`config.mk`:
```
export PLATFORM = asap7
export DESIGN_NAME = instruction_fetch
export DESIGN_NICKNAME = d
export VERILOG_FILES = /design/src/rtl/instruction_fetch.sv
export SDC_FILE = /design/constraint.sdc
export NUM_CORES = 1
export LEC_CHECK = 0
export ABC_AREA = 1
export BUFFER_PORTS_ARGS = -buffer_cell BUFx2_ASAP7_75t_R
export CAP_MARGIN = 20
export CELL_PAD_IN_SITES_DETAIL_PLACEMENT = 0
export CELL_PAD_IN_SITES_GLOBAL_PLACEMENT = 1
export CORE_UTILIZATION = 48
export CORNER = TC
export DETAILED_ROUTE_END_ITERATION = 6
export GPL_TIMING_DRIVEN = 1
export PLACE_DENSITY_LB_ADDON = 0.1
export SETUP_SLACK_MARGIN = 20.0
export SYNTH_ARGS = -nofsm -noshare
export SYNTH_HDL_FRONTEND = slang
export SYNTH_SLANG_ARGS = --single-unit
```
`constraint.sdc`:
```
# times in ps, capacitances in fF
create_clock -name I_clk -period 565 [get_ports I_clk]
set_clock_uncertainty 5 [all_clocks]
set_input_delay 141.25 -clock I_clk [delete_from_list [all_inputs] [get_ports I_clk]]
set_output_delay 141.25 -clock I_clk [all_outputs]
set_load 1 [all_outputs]
```
`src/rtl/instruction_fetch.sv`:
```
// instruction_fetch: fetch unit with one outstanding memory read and a small instruction buffer
// Ports: I_clk/I_reset_n clock and async active-low reset; I_enable stalls fetch and pops;
//   I_branch/I_branch_target redirect the fetch PC and flush the buffer;
//   O_mem_req/O_mem_addr/I_mem_ack/I_mem_data instruction memory read handshake;
//   O_valid/O_instruction/O_pc/I_ready decoder-side buffer head.
// Macro FETCH_PREFETCH_EN: 2-entry buffer so a fetch can run while the decoder stalls;
//   undefined gives a 1-entry buffer.
module instruction_fetch #(
  parameter logic [15:0] RESET_PC = 16'h0000
) (
  input  logic        I_clk,
  input  logic        I_reset_n,
  input  logic        I_enable,
  input  logic        I_branch,
  input  logic [15:0] I_branch_target,
  output logic        O_mem_req,
  output logic [15:0] O_mem_addr,
  input  logic        I_mem_ack,
  input  logic [15:0] I_mem_data,
  output logic        O_valid,
  output logic [15:0] O_instruction,
  output logic [15:0] O_pc,
  input  logic        I_ready
);
`ifdef FETCH_PREFETCH_EN
  localparam int DEPTH = 2;
`else
  localparam int DEPTH = 1;
`endif
  localparam logic [1:0] DEP = 2'(DEPTH);
  typedef enum logic [1:0] {IDLE, REQ, DISCARD} state_t;
  state_t state_q, state_d;
  logic mem_req_q, mem_req_d;
  logic [15:0] mem_addr_q, mem_addr_d, pc_q, pc_d;
  // Entries packed {instruction, pc}; entry 0 is the head and the buffer shifts down on pop.
  logic [32*DEPTH-1:0] buf_q, buf_d;
  logic [DEPTH-1:0] vld_q, vld_d;
  logic [1:0] cnt, occ;
  logic ack, pop, push;
  assign ack = I_mem_ack && state_q != IDLE;
  assign pop = vld_q[0] && I_ready && I_enable;
  assign push = ack && state_q == REQ && !I_branch;
  // occ is the fill level once this cycle's pop has taken effect.
  always_comb begin
    cnt = '0;
    for (int i = 0; i < DEPTH; i++) cnt = cnt + 2'(vld_q[i]);
    occ = cnt - 2'(pop);
  end
  always_comb begin
    state_d = state_q;
    mem_req_d = mem_req_q;
    mem_addr_d = mem_addr_q;
    pc_d = I_branch ? I_branch_target : pc_q;
    case (state_q)
      IDLE: if (I_enable && !I_branch && occ < DEP) begin
        state_d = REQ;
        mem_req_d = 1'b1;
        mem_addr_d = pc_q;
      end
      REQ: if (ack) begin
        if (!I_branch) pc_d = pc_q + 16'd1;
        if (I_enable && !I_branch && occ + 2'd1 < DEP) mem_addr_d = pc_q + 16'd1;
        else begin
          state_d = IDLE;
          mem_req_d = 1'b0;
        end
      end else if (I_branch) state_d = DISCARD;
      DISCARD: if (ack) begin
        state_d = IDLE;
        mem_req_d = 1'b0;
      end
      default: begin
        state_d = IDLE;
        mem_req_d = 1'b0;
      end
    endcase
  end
  always_comb begin
    buf_d = pop ? buf_q >> 32 : buf_q;
    vld_d = pop ? vld_q >> 1 : vld_q;
    for (int i = 0; i < DEPTH; i++)
      if (push && occ == 2'(i)) begin
        buf_d[32*i +: 32] = {I_mem_data, mem_addr_q};
        vld_d[i] = 1'b1;
      end
    if (I_branch) vld_d = '0;
  end
  always_ff @(posedge I_clk or negedge I_reset_n)
    if (!I_reset_n) begin
      state_q <= IDLE;
      mem_req_q <= 1'b0;
      mem_addr_q <= RESET_PC;
      pc_q <= RESET_PC;
      buf_q <= {DEPTH{16'h0000, RESET_PC}};
      vld_q <= '0;
    end else begin
      state_q <= state_d;
      mem_req_q <= mem_req_d;
      mem_addr_q <= mem_addr_d;
      pc_q <= pc_d;
      buf_q <= buf_d;
      vld_q <= vld_d;
    end
  assign O_mem_req = mem_req_q;
  assign O_mem_addr = mem_addr_q;
  assign O_valid = vld_q[0];
  assign O_instruction = buf_q[31:16];
  assign O_pc = buf_q[15:0];
endmodule

```
==> flow_summary_export.csv, run 1 <==
group,metric,value,unit
run_status,status,"finished clean",
worst_setup_path,critPathTopFamily,"compound AO/OA/AOI/OAI gates",
cts,h-tree-depth,3,
die,die_y,12.4,um
cts,cts-resized-gates,0,
worst_setup_path,worstPathCellList,"NAND2x2 -> INVx4 -> NAND2x2 -> NOR2x2 -> OA21x2 -> OAI22x1",
sta,setup_viol,0,
worst_setup_path,r2r_setup_slack,200,ps
logic_synthesis,yosysMostFrequentCell,"INVx1",
cts,cts.path.max_buffers,2,
worst_setup_path,path_common_cell,"NAND2x2",
sta,fmax,2740,MHz
global_routing,grt_pass1_vias,3217,
power_and_ir_drop,ir_drop,2610,uV
min_path,holdPathEnd,"buf_q[13]$_DFFE_PN0P_",
global_routing,grt_use_m4,0.0332,
worst_setup_path,crit_required,602,ps
sta,rsz0062_at_grt,"false",
sta,fin_crit,365,ps
finish,drive_above_1_share,0.282,
worst_setup_path,crit_path_start_kind,"flop",
logic_synthesis,syn_inst,350,
sta,fin_ws,200,ps
placement,pre_cts_slack,145,ps
logic_synthesis,synthTopCellsByCount,"INVx1 (86), DFFASRHQNx1 (68), OAI22x1 (32)",
power_and_ir_drop,seq_power_share,0.471,
worst_setup_path,critical_path_depth,6,
worst_setup_path,ff2ff_path_depth,6,
min_path,hp-start,"O_mem_addr[13]$_DFFE_PN0P_",
detailed_routing,vias,3375,
finish,diodes,0,
power_and_ir_drop,power_frac_comb,0.297,
placement,dp_cells,567,
worst_setup_path,worst-path-max-fanout,32,
die,start_util,0.489,
detailed_routing,wl,912,um
cts,cts_root_buf,"BUFx2",
cts,path_clk_slew,33,ps
global_routing,track_usage,0.0776,
detailed_routing,routed_via_density,5.79,
cts,cts_tree,"done",
detailed_routing,firstDrtPassIters,3,
die,floorplan.rows,38,
cts,clkSinkCount,68,
finish,n_fill_cell,615,
worst_setup_path,arrival,401,ps
power_and_ir_drop,leakagePower,39.0,nW
run,drv_cap,0,
logic_synthesis,synth.largest_area_cell,"DFFASRHQNx1",
global_routing,use_m3,0.139,
global_routing,grt_overflow,0,
die,ioPinCount,88,
sta,drv_slew,0,
sta,hold_violations,0,
global_routing,m2_usage,0.180,
logic_synthesis,yosysUniqueCellTypes,32,
power_and_ir_drop,p_int,0.263,mW
logic_synthesis,avgSynthCellArea,0.149,um2
logic_synthesis,ys_seq_area_frac,0.495,
placement,gp_congestion,0.528,
logic_synthesis,synth_top_area_frac,0.495,
global_routing,grt_pass1_wl,1530,um
detailed_routing,drt_iter0_drc,93,
worst_setup_path,path_class,"flop to flop",
logic_synthesis,synthTopCellsByArea,"DFFASRHQNx1 (50%), OAI22x1 (9.0%), INVx1 (7.2%)",
die,dieArea,154,um2
worst_setup_path,path_buf_inv,1,
sta,max_slew_margin,0.302,
worst_setup_path,cp_slowest_cell,"DFFASRHQNx1",
power_and_ir_drop,clockPowerShare,0.232,
cts,clock_latency,65,ps
finish,fin_cells,583,
sta,setup_tns,0,ps
die,die_w,12.4,um
placement,dp_hpwl,717,um
logic_synthesis,synthFlopType,"DFFASRHQNx1",
detailed_routing,antenna_left,0,
logic_synthesis,yosysWarnings,1,
die,core_area,106,um2
logic_synthesis,synth-seq-cells,68,
worst_setup_path,r2r-end,"buf_q[8]$_DFFE_PN0P_",
power_and_ir_drop,swShare,0.353,
cts,cts_buffers,9,
worst_setup_path,critPathMaxStageDelay,86,ps
worst_setup_path,r2r-start,"state_q[1]$_DFFE_PN0P_",
detailed_routing,wl_per_cell,1.56,um
power_and_ir_drop,netSwitchingPower,0.143,mW
cts,holdBufCountCts,0,
logic_synthesis,async_flop_share,1.00,
placement,port_buffers,87,
finish,area_delta_synth_final,21.6,%
finish,fin_nets,540,
min_path,hp-class,"flop to flop",
sta,worst_pin_slew,223,ps
cts,cts_setup_buffers,0,
min_path,hold_depth,1,
power_and_ir_drop,p_per_area,6420,nW/um2
detailed_routing,drc_errors,0,
global_routing,grt_max_degree,48,
global_routing,top_usage_layer,"M2",
logic_synthesis,syn_area,52.1,um2
worst_setup_path,endpoint_kind,"flop",
sta,post-route-period-util,0.645,
==> area by class of cell <==
type,instances,area [um2],area share
well taps,76,2.22,0.0350
tie cells,68,2.97,0.0470
clock buffers,14,1.46,0.0230
flip-flops and latches,68,25.8,0.407
clock inverters,2,0.175,0.00276
inverters,89,3.98,0.0629
multi-input cells,177,20.1,0.318
repair buffers,89,6.58,0.104
==> routing by layer <==
| metal | share of wire | routed length (um) |
|---|---|---|
| M2 | 0.40 | 365 |
| M3 | 0.46 | 415 |
| M4 | 0.088 | 80 |
| M5 | 0.056 | 51 |
| M6 | 0 | 0 |
| M7 | 0 | 0 |
==> sequential cells by signal, indices dropped and copies added, names as in the netlist <==
register / cells
O_mem_addr: 16
O_mem_req: 1
O_valid: 1
buf_q: 32
pc_q: 16
state_q: 2
==> power by group through the flow <==
| stage | combinational, mW | sequential [mW] | clock (mW) |
|---|---|---|---|
| final | 0.121 | 0.191 | 0.0943 |
| after CTS | 0.123 | 0.192 | 0.0957 |
| after global routing | 0.130 | 0.194 | 0.100 |
| after floorplan | 0.0815 | 0.190 | 0 |
| after detailed placement | 0.122 | 0.196 | 0 |
| after global placement | 0.121 | 0.196 | 0 |
==> how the worst max path moves through the flow <==
stage	from	to	slack [ps]
3_5_place_dp	I_branch	O_mem_addr[7]$_DFFE_PN0P_	145
6_report	state_q[1]$_DFFE_PN0P_	buf_q[8]$_DFFE_PN0P_	200
2_1_floorplan	I_enable	O_mem_addr[7]$_DFFE_PN0P_	246
4_1_cts	state_q[1]$_DFFE_PN0P_	buf_q[8]$_DFFE_PN0P_	209
5_1_grt	state_q[1]$_DFFE_PN0P_	buf_q[3]$_DFFE_PN0P_	191
3_3_place_gp	I_branch	O_mem_addr[7]$_DFFE_PN0P_	149
==> cells in the final DEF, fill, tap and decap left out <==
| cell type | count |
|---|---|
| AND2x2 | 13 |
| AND3x1 | 2 |
| AND4x1 | 1 |
| AO21x1 | 21 |
| AO221x1 | 4 |
| AOI21x1 | 4 |
| AOI22x1 | 7 |
| BUFx10 | 1 |
| BUFx2 | 97 |
| BUFx3 | 1 |
| BUFx6f | 1 |
| BUFx8 | 3 |
| DFFASRHQNx1 | 68 |
| INVx1 | 86 |
| INVx2 | 1 |
| INVx3 | 1 |
| INVx4 | 3 |
| NAND2x1 | 16 |
| NAND2x2 | 4 |
| NAND3x1 | 3 |
| NOR2x1 | 31 |
| NOR2x2 | 1 |
| NOR3x1 | 1 |
| OA211x2 | 1 |
| OA21x2 | 5 |
| OAI21x1 | 18 |
| OAI22x1 | 32 |
| OR3x1 | 1 |
| OR4x1 | 1 |
| TIEHIx1 | 68 |
| XNOR2x2 | 2 |
| XOR2x2 | 9 |
==> stage by stage <==
step	utilization	total power [mW]	hold slack [ps]	instance area [um2]
floorplan	-	0.272	49.0	55.0
global placement	0.580	0.317	50.4	61.7
detailed placement	0.580	0.318	51.2	61.7
CTS	0.595	0.410	47.6	63.3
global route	0.595	0.424	50.2	63.3
finish	0.595	0.406	46.8	63.3
==> kinds of logic after synthesis <==
| group | count (synthesis) | synth area share |
|---|---|---|
| buffers and inverters | 104 | 0.117 |
| AO/OA/AOI/OAI | 92 | 0.217 |
| other | 1 | 0.000840 |
| AND/OR/NAND/NOR | 74 | 0.136 |
| flip-flops | 68 | 0.495 |
| XOR/XNOR | 11 | 0.0339 |
(Power assumes the default switching activity.)
==> run 2, diff against run 1 <==
--- a/config.mk
+++ b/config.mk
@@ -10,7 +10,7 @@
 export CAP_MARGIN = 20
 export CELL_PAD_IN_SITES_DETAIL_PLACEMENT = 0
 export CELL_PAD_IN_SITES_GLOBAL_PLACEMENT = 1
-export CORE_UTILIZATION = 48
+export CORE_UTILIZATION = 40
 export CORNER = TC
 export DETAILED_ROUTE_END_ITERATION = 6
 export GPL_TIMING_DRIVEN = 1
==> constraint.sdc (replaced) <==
# times in ps, capacitances in fF
create_clock -name I_clk -period 330 [get_ports I_clk]
set_clock_uncertainty 5 [all_clocks]
set_input_delay 82.5 -clock I_clk [delete_from_list [all_inputs] [get_ports I_clk]]
set_output_delay 82.5 -clock I_clk [all_outputs]
set_load 1 [all_outputs]
==> flow_summary_export.csv, run 2 (synthesis gave the netlist of run 1 again) <==
group,metric,value,unit
run_status,status,"finished clean",
detailed_routing,wl,980,um
cts,cts.path.max_buffers,2,
power_and_ir_drop,ir_drop,2810,uV
cts,cts_root_buf,"BUFx4",
sta,drv_slew,0,
sta,post-route-period-util,0.904,
finish,drive_above_1_share,0.293,
power_and_ir_drop,clockPowerShare,0.253,
sta,max_slew_margin,0.488,
power_and_ir_drop,p_per_area,11200,nW/um2
cts,cts_tree,"done",
power_and_ir_drop,leakagePower,41.0,nW
cts,holdBufCountCts,0,
cts,h-tree-depth,3,
global_routing,grt_overflow,0,
worst_setup_path,worstPathCellList,"NAND2x2 -> INVx4 -> NAND2x2 -> NOR2x2 -> OA21x2 -> BUFx6f -> OAI22x1",
die,die_y,13.4,um
finish,largest_reg_flops,32,
min_path,holdPathEnd,"buf_q[31]$_DFFE_PN0P_",
detailed_routing,vias,3381,
run,drv_cap,0,
worst_setup_path,crit_required,368,ps
sta,worst_pin_slew,164,ps
sta,hold_violations,0,
detailed_routing,wl_per_cell,1.64,um
die,start_util,0.415,
sta,rsz0062_at_grt,"false",
global_routing,grt_pass1_vias,3308,
placement,place_area,62.7,um2
finish,top_register,"buf_q",
cts,cts_setup_buffers,0,
global_routing,grt_pass1_wl,1610,um
finish,final_common_cell,"BUFx2",
sta,fmax,3350,MHz
cts,clkSinkCount,68,
worst_setup_path,arrival,336,ps
sta,fin_crit,298,ps
power_and_ir_drop,seq_power_share,0.455,
finish,area_delta_synth_final,24.1,%
min_path,hp-start,"I_mem_data[15]",
worst_setup_path,endpoint_kind,"flop",
min_path,hold_depth,3,
worst_setup_path,ff2ff_path_depth,7,
cts,clock_latency,63,ps
worst_setup_path,crit_start,"state_q[1]$_DFFE_PN0P_",
worst_setup_path,r2r-end,"buf_q[8]$_DFFE_PN0P_",
global_routing,track_usage,0.0706,
cts,path_clk_slew,23,ps
die,dieArea,180,um2
worst_setup_path,r2r-start,"state_q[1]$_DFFE_PN0P_",
worst_setup_path,path_common_cell,"NAND2x2",
finish,fin_nets,548,
die,floorplan.rows,41,
power_and_ir_drop,power_frac_comb,0.293,
die,core_area,126,um2
sta,setup_viol,0,
worst_setup_path,crit_path_start_kind,"flop",
power_and_ir_drop,swShare,0.351,
worst_setup_path,r2r_setup_slack,32,ps
finish,finalInstanceArea,64.6,um2
finish,mostFrequentLayoutCells,"BUFx2 (87), INVx1 (86), DFFASRHQNx1 (68), TIEHIx1 (68), OAI22x1 (32)",
detailed_routing,drc_errors,0,
worst_setup_path,critPathMaxStageDelay,83,ps
finish,n_fill_cell,726,
worst_setup_path,cp_slowest_cell,"DFFASRHQNx1",
die,ioPinCount,88,
cts,cts-resized-gates,0,
detailed_routing,antenna_left,0,
detailed_routing,firstDrtPassIters,3,
min_path,hp-class,"primary input to flop",
placement,gp_congestion,0.515,
detailed_routing,routed_via_density,5.66,
finish,diodes,0,
die,die_w,13.4,um
worst_setup_path,worst-path-max-fanout,32,
global_routing,grt_max_degree,69,
detailed_routing,drt_iter0_drc,101,
placement,port_buffers,87,
sta,setup_tns,0,ps
placement,dp_hpwl,765,um
power_and_ir_drop,p_int,0.468,mW
power_and_ir_drop,netSwitchingPower,0.253,mW
cts,cts_buffers,9,
worst_setup_path,path_class,"flop to flop",
-- run 2: cell count changes in the layout (fill, tap and decap cells not counted), sizes merged --
| cell | previous run | this run |
|---|---|---|
| INV | 91 | 93 |
| BUF | 103 | 109 |
-- run 2: layout make-up --
cell class / instances / area, um2 / share of cell area
inverter: 89 / 3.98 / 0.0616
sequential: 68 / 25.8 / 0.399
multi-input combinational: 177 / 20.1 / 0.312
clock buffer: 12 / 1.50 / 0.0233
clock inverter: 4 / 0.350 / 0.00542
tie: 68 / 2.97 / 0.0461
timing repair buffer: 97 / 7.45 / 0.115
tap: 82 / 2.39 / 0.0370
-- run 2: how the worst max path moves through the flow --
stage | cells past startpoint | slack (ps) | endpoint
finish | 7 | 32 | buf_q[8]$_DFFE_PN0P_
global route | 8 | 23 | buf_q[8]$_DFFE_PN0P_
CTS | 7 | 35 | buf_q[8]$_DFFE_PN0P_
detailed placement | 7 | 19 | O_mem_addr[3]$_DFFE_PN0P_
global placement | 7 | 23 | O_mem_addr[9]$_DFFE_PN0P_
floorplan | 8 | 60 | buf_q[10]$_DFFE_PN0P_
-- run 2: stage by stage --
step / cells / total power [mW] / util / setup slack, ps / hold WS (ps)
2_1_floorplan: 417 / 0.465 / - / 59.7 / 49.0
3_3_place_gp: 581 / 0.547 / 0.500 / 22.6 / 50.4
3_5_place_dp: 581 / 0.550 / 0.500 / 19.2 / 50.9
4_1_cts: 597 / 0.729 / 0.514 / 35.0 / 28.6
5_1_grt: 597 / 0.754 / 0.514 / 23.5 / 27.4
6_report: 597 / 0.722 / 0.514 / 31.8 / 30.8
-- run 2: power groups by stage --
| stage | Clock (mW) | Combinational (mW) | Sequential (mW) |
|---|---|---|---|
| after CTS | 0.185 | 0.215 | 0.329 |
| final | 0.182 | 0.211 | 0.328 |
| after global routing | 0.194 | 0.227 | 0.333 |
| after floorplan | 0 | 0.139 | 0.326 |
| after detailed placement | 0 | 0.214 | 0.336 |
| after global placement | 0 | 0.213 | 0.334 |
-- run 2: worst max-delay path, delay by kind of cell, from the launching register on --
family	cells	cell delay, ps
DFF	1	83
and+or+nand+nor	3	79
buffers and inverters	2	45
AOI/OAI and AO/OA	2	49
-- run 2: layer usage --
layer	vias to the layer above	GRT usage	wire length, um
M7	-	0	0
M6	0	0	0
M5	0	0.0265	43
M4	52	0.0319	69
M3	139	0.127	449
M2	1839	0.164	417
M1	1351	-	-
==> run 3, diff against run 2 <==
--- a/config.mk
+++ b/config.mk
@@ -6,6 +6,7 @@
 export NUM_CORES = 1
 export LEC_CHECK = 0
 export ABC_AREA = 1
+export ABC_CLOCK_PERIOD_IN_PS = 330
 export BUFFER_PORTS_ARGS = -buffer_cell BUFx2_ASAP7_75t_R
 export CAP_MARGIN = 20
 export CELL_PAD_IN_SITES_DETAIL_PLACEMENT = 0
==> constraint.sdc (replaced) <==
# times in ps, capacitances in fF
create_clock -name I_clk -period 330 [get_ports I_clk]
set_clock_uncertainty 5 [all_clocks]
set_input_delay 33 -clock I_clk [delete_from_list [all_inputs] [get_ports I_clk]]
set_output_delay 33 -clock I_clk [all_outputs]
set_load 1 [all_outputs]
==> flow_summary_export.csv, run 3 (synthesis gave the netlist of run 1 again) <==
group,metric,value,unit
sta,rsz0062_at_grt,"false",
global_routing,grt_pass1_vias,3570,
cts,h-tree-depth,3,
sta,worst_pin_slew,153,ps
die,die_y,13.4,um
power_and_ir_drop,swShare,0.345,
worst_setup_path,endpoint_kind,"flop",
power_and_ir_drop,ir_drop,2580,uV
global_routing,grt_pass1_wl,1660,um
sta,max_slew_margin,0.521,
worst_setup_path,path_class,"flop to flop",
placement,dp_hpwl,780,um
cts,cts_tree,"done",
worst_setup_path,crit_required,365,ps
finish,area_delta_synth_final,30.9,%
die,floorplan.rows,41,
cts,cts-resized-gates,0,
run_status,status,"finished clean",
finish,diodes,0,
detailed_routing,wl,1000,um
power_and_ir_drop,p_int,0.468,mW
placement,gp_congestion,0.524,
cts,cts_buffers,9,
finish,n_fill_cell,726,
sta,setup_tns,0,ps
cts,cts.path.max_buffers,2,
detailed_routing,drt_iter0_drc,104,
power_and_ir_drop,clockPowerShare,0.229,
finish,fin_nets,600,
finish,final_common_cell,"BUFx2",
detailed_routing,wl_per_cell,1.55,um
placement,port_buffers,87,
sta,post-route-period-util,0.882,
min_path,hp-class,"primary input to asynchronous set/reset pin",
finish,top_register,"buf_q",
finish,largest_reg_flops,32,
sta,fin_ws,38.9,ps
finish,mostFrequentLayoutCells,"BUFx2 (141), INVx1 (86), DFFASRHQNx1 (68), TIEHIx1 (68), OAI22x1 (32)",
die,ioPinCount,88,
power_and_ir_drop,netSwitchingPower,0.246,mW
power_and_ir_drop,leakagePower,44.3,nW
die,start_util,0.415,
sta,fmax,3440,MHz
global_routing,grt_overflow,0,
detailed_routing,vias,3670,
run,drv_cap,0,
global_routing,track_usage,0.0719,
sta,setup_viol,0,
detailed_routing,routed_via_density,5.65,
detailed_routing,antenna_left,0,
cts,clock_latency,62,ps
power_and_ir_drop,seq_power_share,0.461,
die,die_w,13.4,um
worst_setup_path,crit_path_start_kind,"flop",
detailed_routing,drc_errors,0,
placement,pre_cts_slack,19.2,ps
power_and_ir_drop,p_per_area,10500,nW/um2
finish,multi_input_area,20.1,um2
worst_setup_path,worst-path-max-fanout,32,
finish,register_area,25.8,um2
cts,cts_root_buf,"BUFx4",
die,core_area,126,um2
power_and_ir_drop,power_frac_comb,0.310,
worst_setup_path,arrival,326,ps
sta,fin_crit,291,ps
sta,hold_violations,0,
finish,drive_above_1_share,0.358,
sta,drv_slew,0,
die,dieArea,180,um2
cts,clkSinkCount,68,
cts,path_clk_slew,21,ps
detailed_routing,firstDrtPassIters,4,
global_routing,grt_max_degree,38,
run 3: per-layer routing:
metal	up-vias	GRT usage	share of wire	routed length [um]
M5	0	0.0328	0.053	53
M6	0	0	0	0
M2	1983	0.166	0.41	411
M4	57	0.0272	0.080	80
M3	175	0.131	0.46	457
M7	-	0	0	0
M1	1455	-	-	-
run 3: cell type report:
cell class,count,area share
timing repair buffer,149,0.165
clock inverter,1,0.00107
inverter,89,0.0584
multi-input combinational,177,0.296
tie,68,0.0437
tap,82,0.0351
clock buffer,15,0.0229
sequential,68,0.378
run 3: critical path, cell delays in order, from the launching register on:
cell and delay [ps]:
DFFASRHQNx1 83, NAND2x2 27, INVx4 11, NAND2x2 18, NOR2x2 22, OA21x2 30, BUFx6f 30, OAI22x1 22
run 3: worst paths after layout:
kind | from | end | slack, ps | depth (start not counted)
max in group asynchronous | I_reset_n | buf_q[5]$_DFFE_PN0P_ | 209 | 3
hold reg to reg | O_mem_addr[1]$_DFFE_PN0P_ | buf_q[1]$_DFFE_PN0P_ | 49 | 1
setup / recovery | state_q[1]$_DFFE_PN0P_ | buf_q[6]$_DFFE_PN0P_ | 39 | 7
setup reg to reg | state_q[1]$_DFFE_PN0P_ | buf_q[6]$_DFFE_PN0P_ | 39 | 7
min in group I_clk | I_branch_target[15] | pc_q[15]$_DFF_PN0_ | 2 | 4
hold / removal | I_reset_n | buf_q[28]$_DFFE_PN0P_ | 2 | 2
run 3: timing repair:
action	CTS	global route
pin swaps	1	0
hold buffers	47	3
endpoints found under the setup margin	2	3
hold endpoints to repair	57	3
setup buffers	1	3
run 3: through the flow:
stage          instance area [um2]  instances  hold WS, ps  power [mW]  utilization
4_1_cts                       67.6        643       0.0406       0.719        0.539
5_1_grt                       68.1        649        0.435       0.747        0.543
3_3_place_gp                  62.5        579         50.6       0.546        0.498
2_1_floorplan                 55.0        417         6.84       0.465            -
6_report                      68.1        649         1.61       0.714        0.543
3_5_place_dp                  62.5        579         50.7       0.549        0.498
run 3: power by group through the flow:
stage,sequential [mW],combinational (mW),clock (mW)
6_report,0.329,0.221,0.164
4_1_cts,0.330,0.223,0.166
3_3_place_gp,0.335,0.211,0
2_1_floorplan,0.326,0.139,0
3_5_place_dp,0.336,0.213,0
5_1_grt,0.334,0.236,0.176
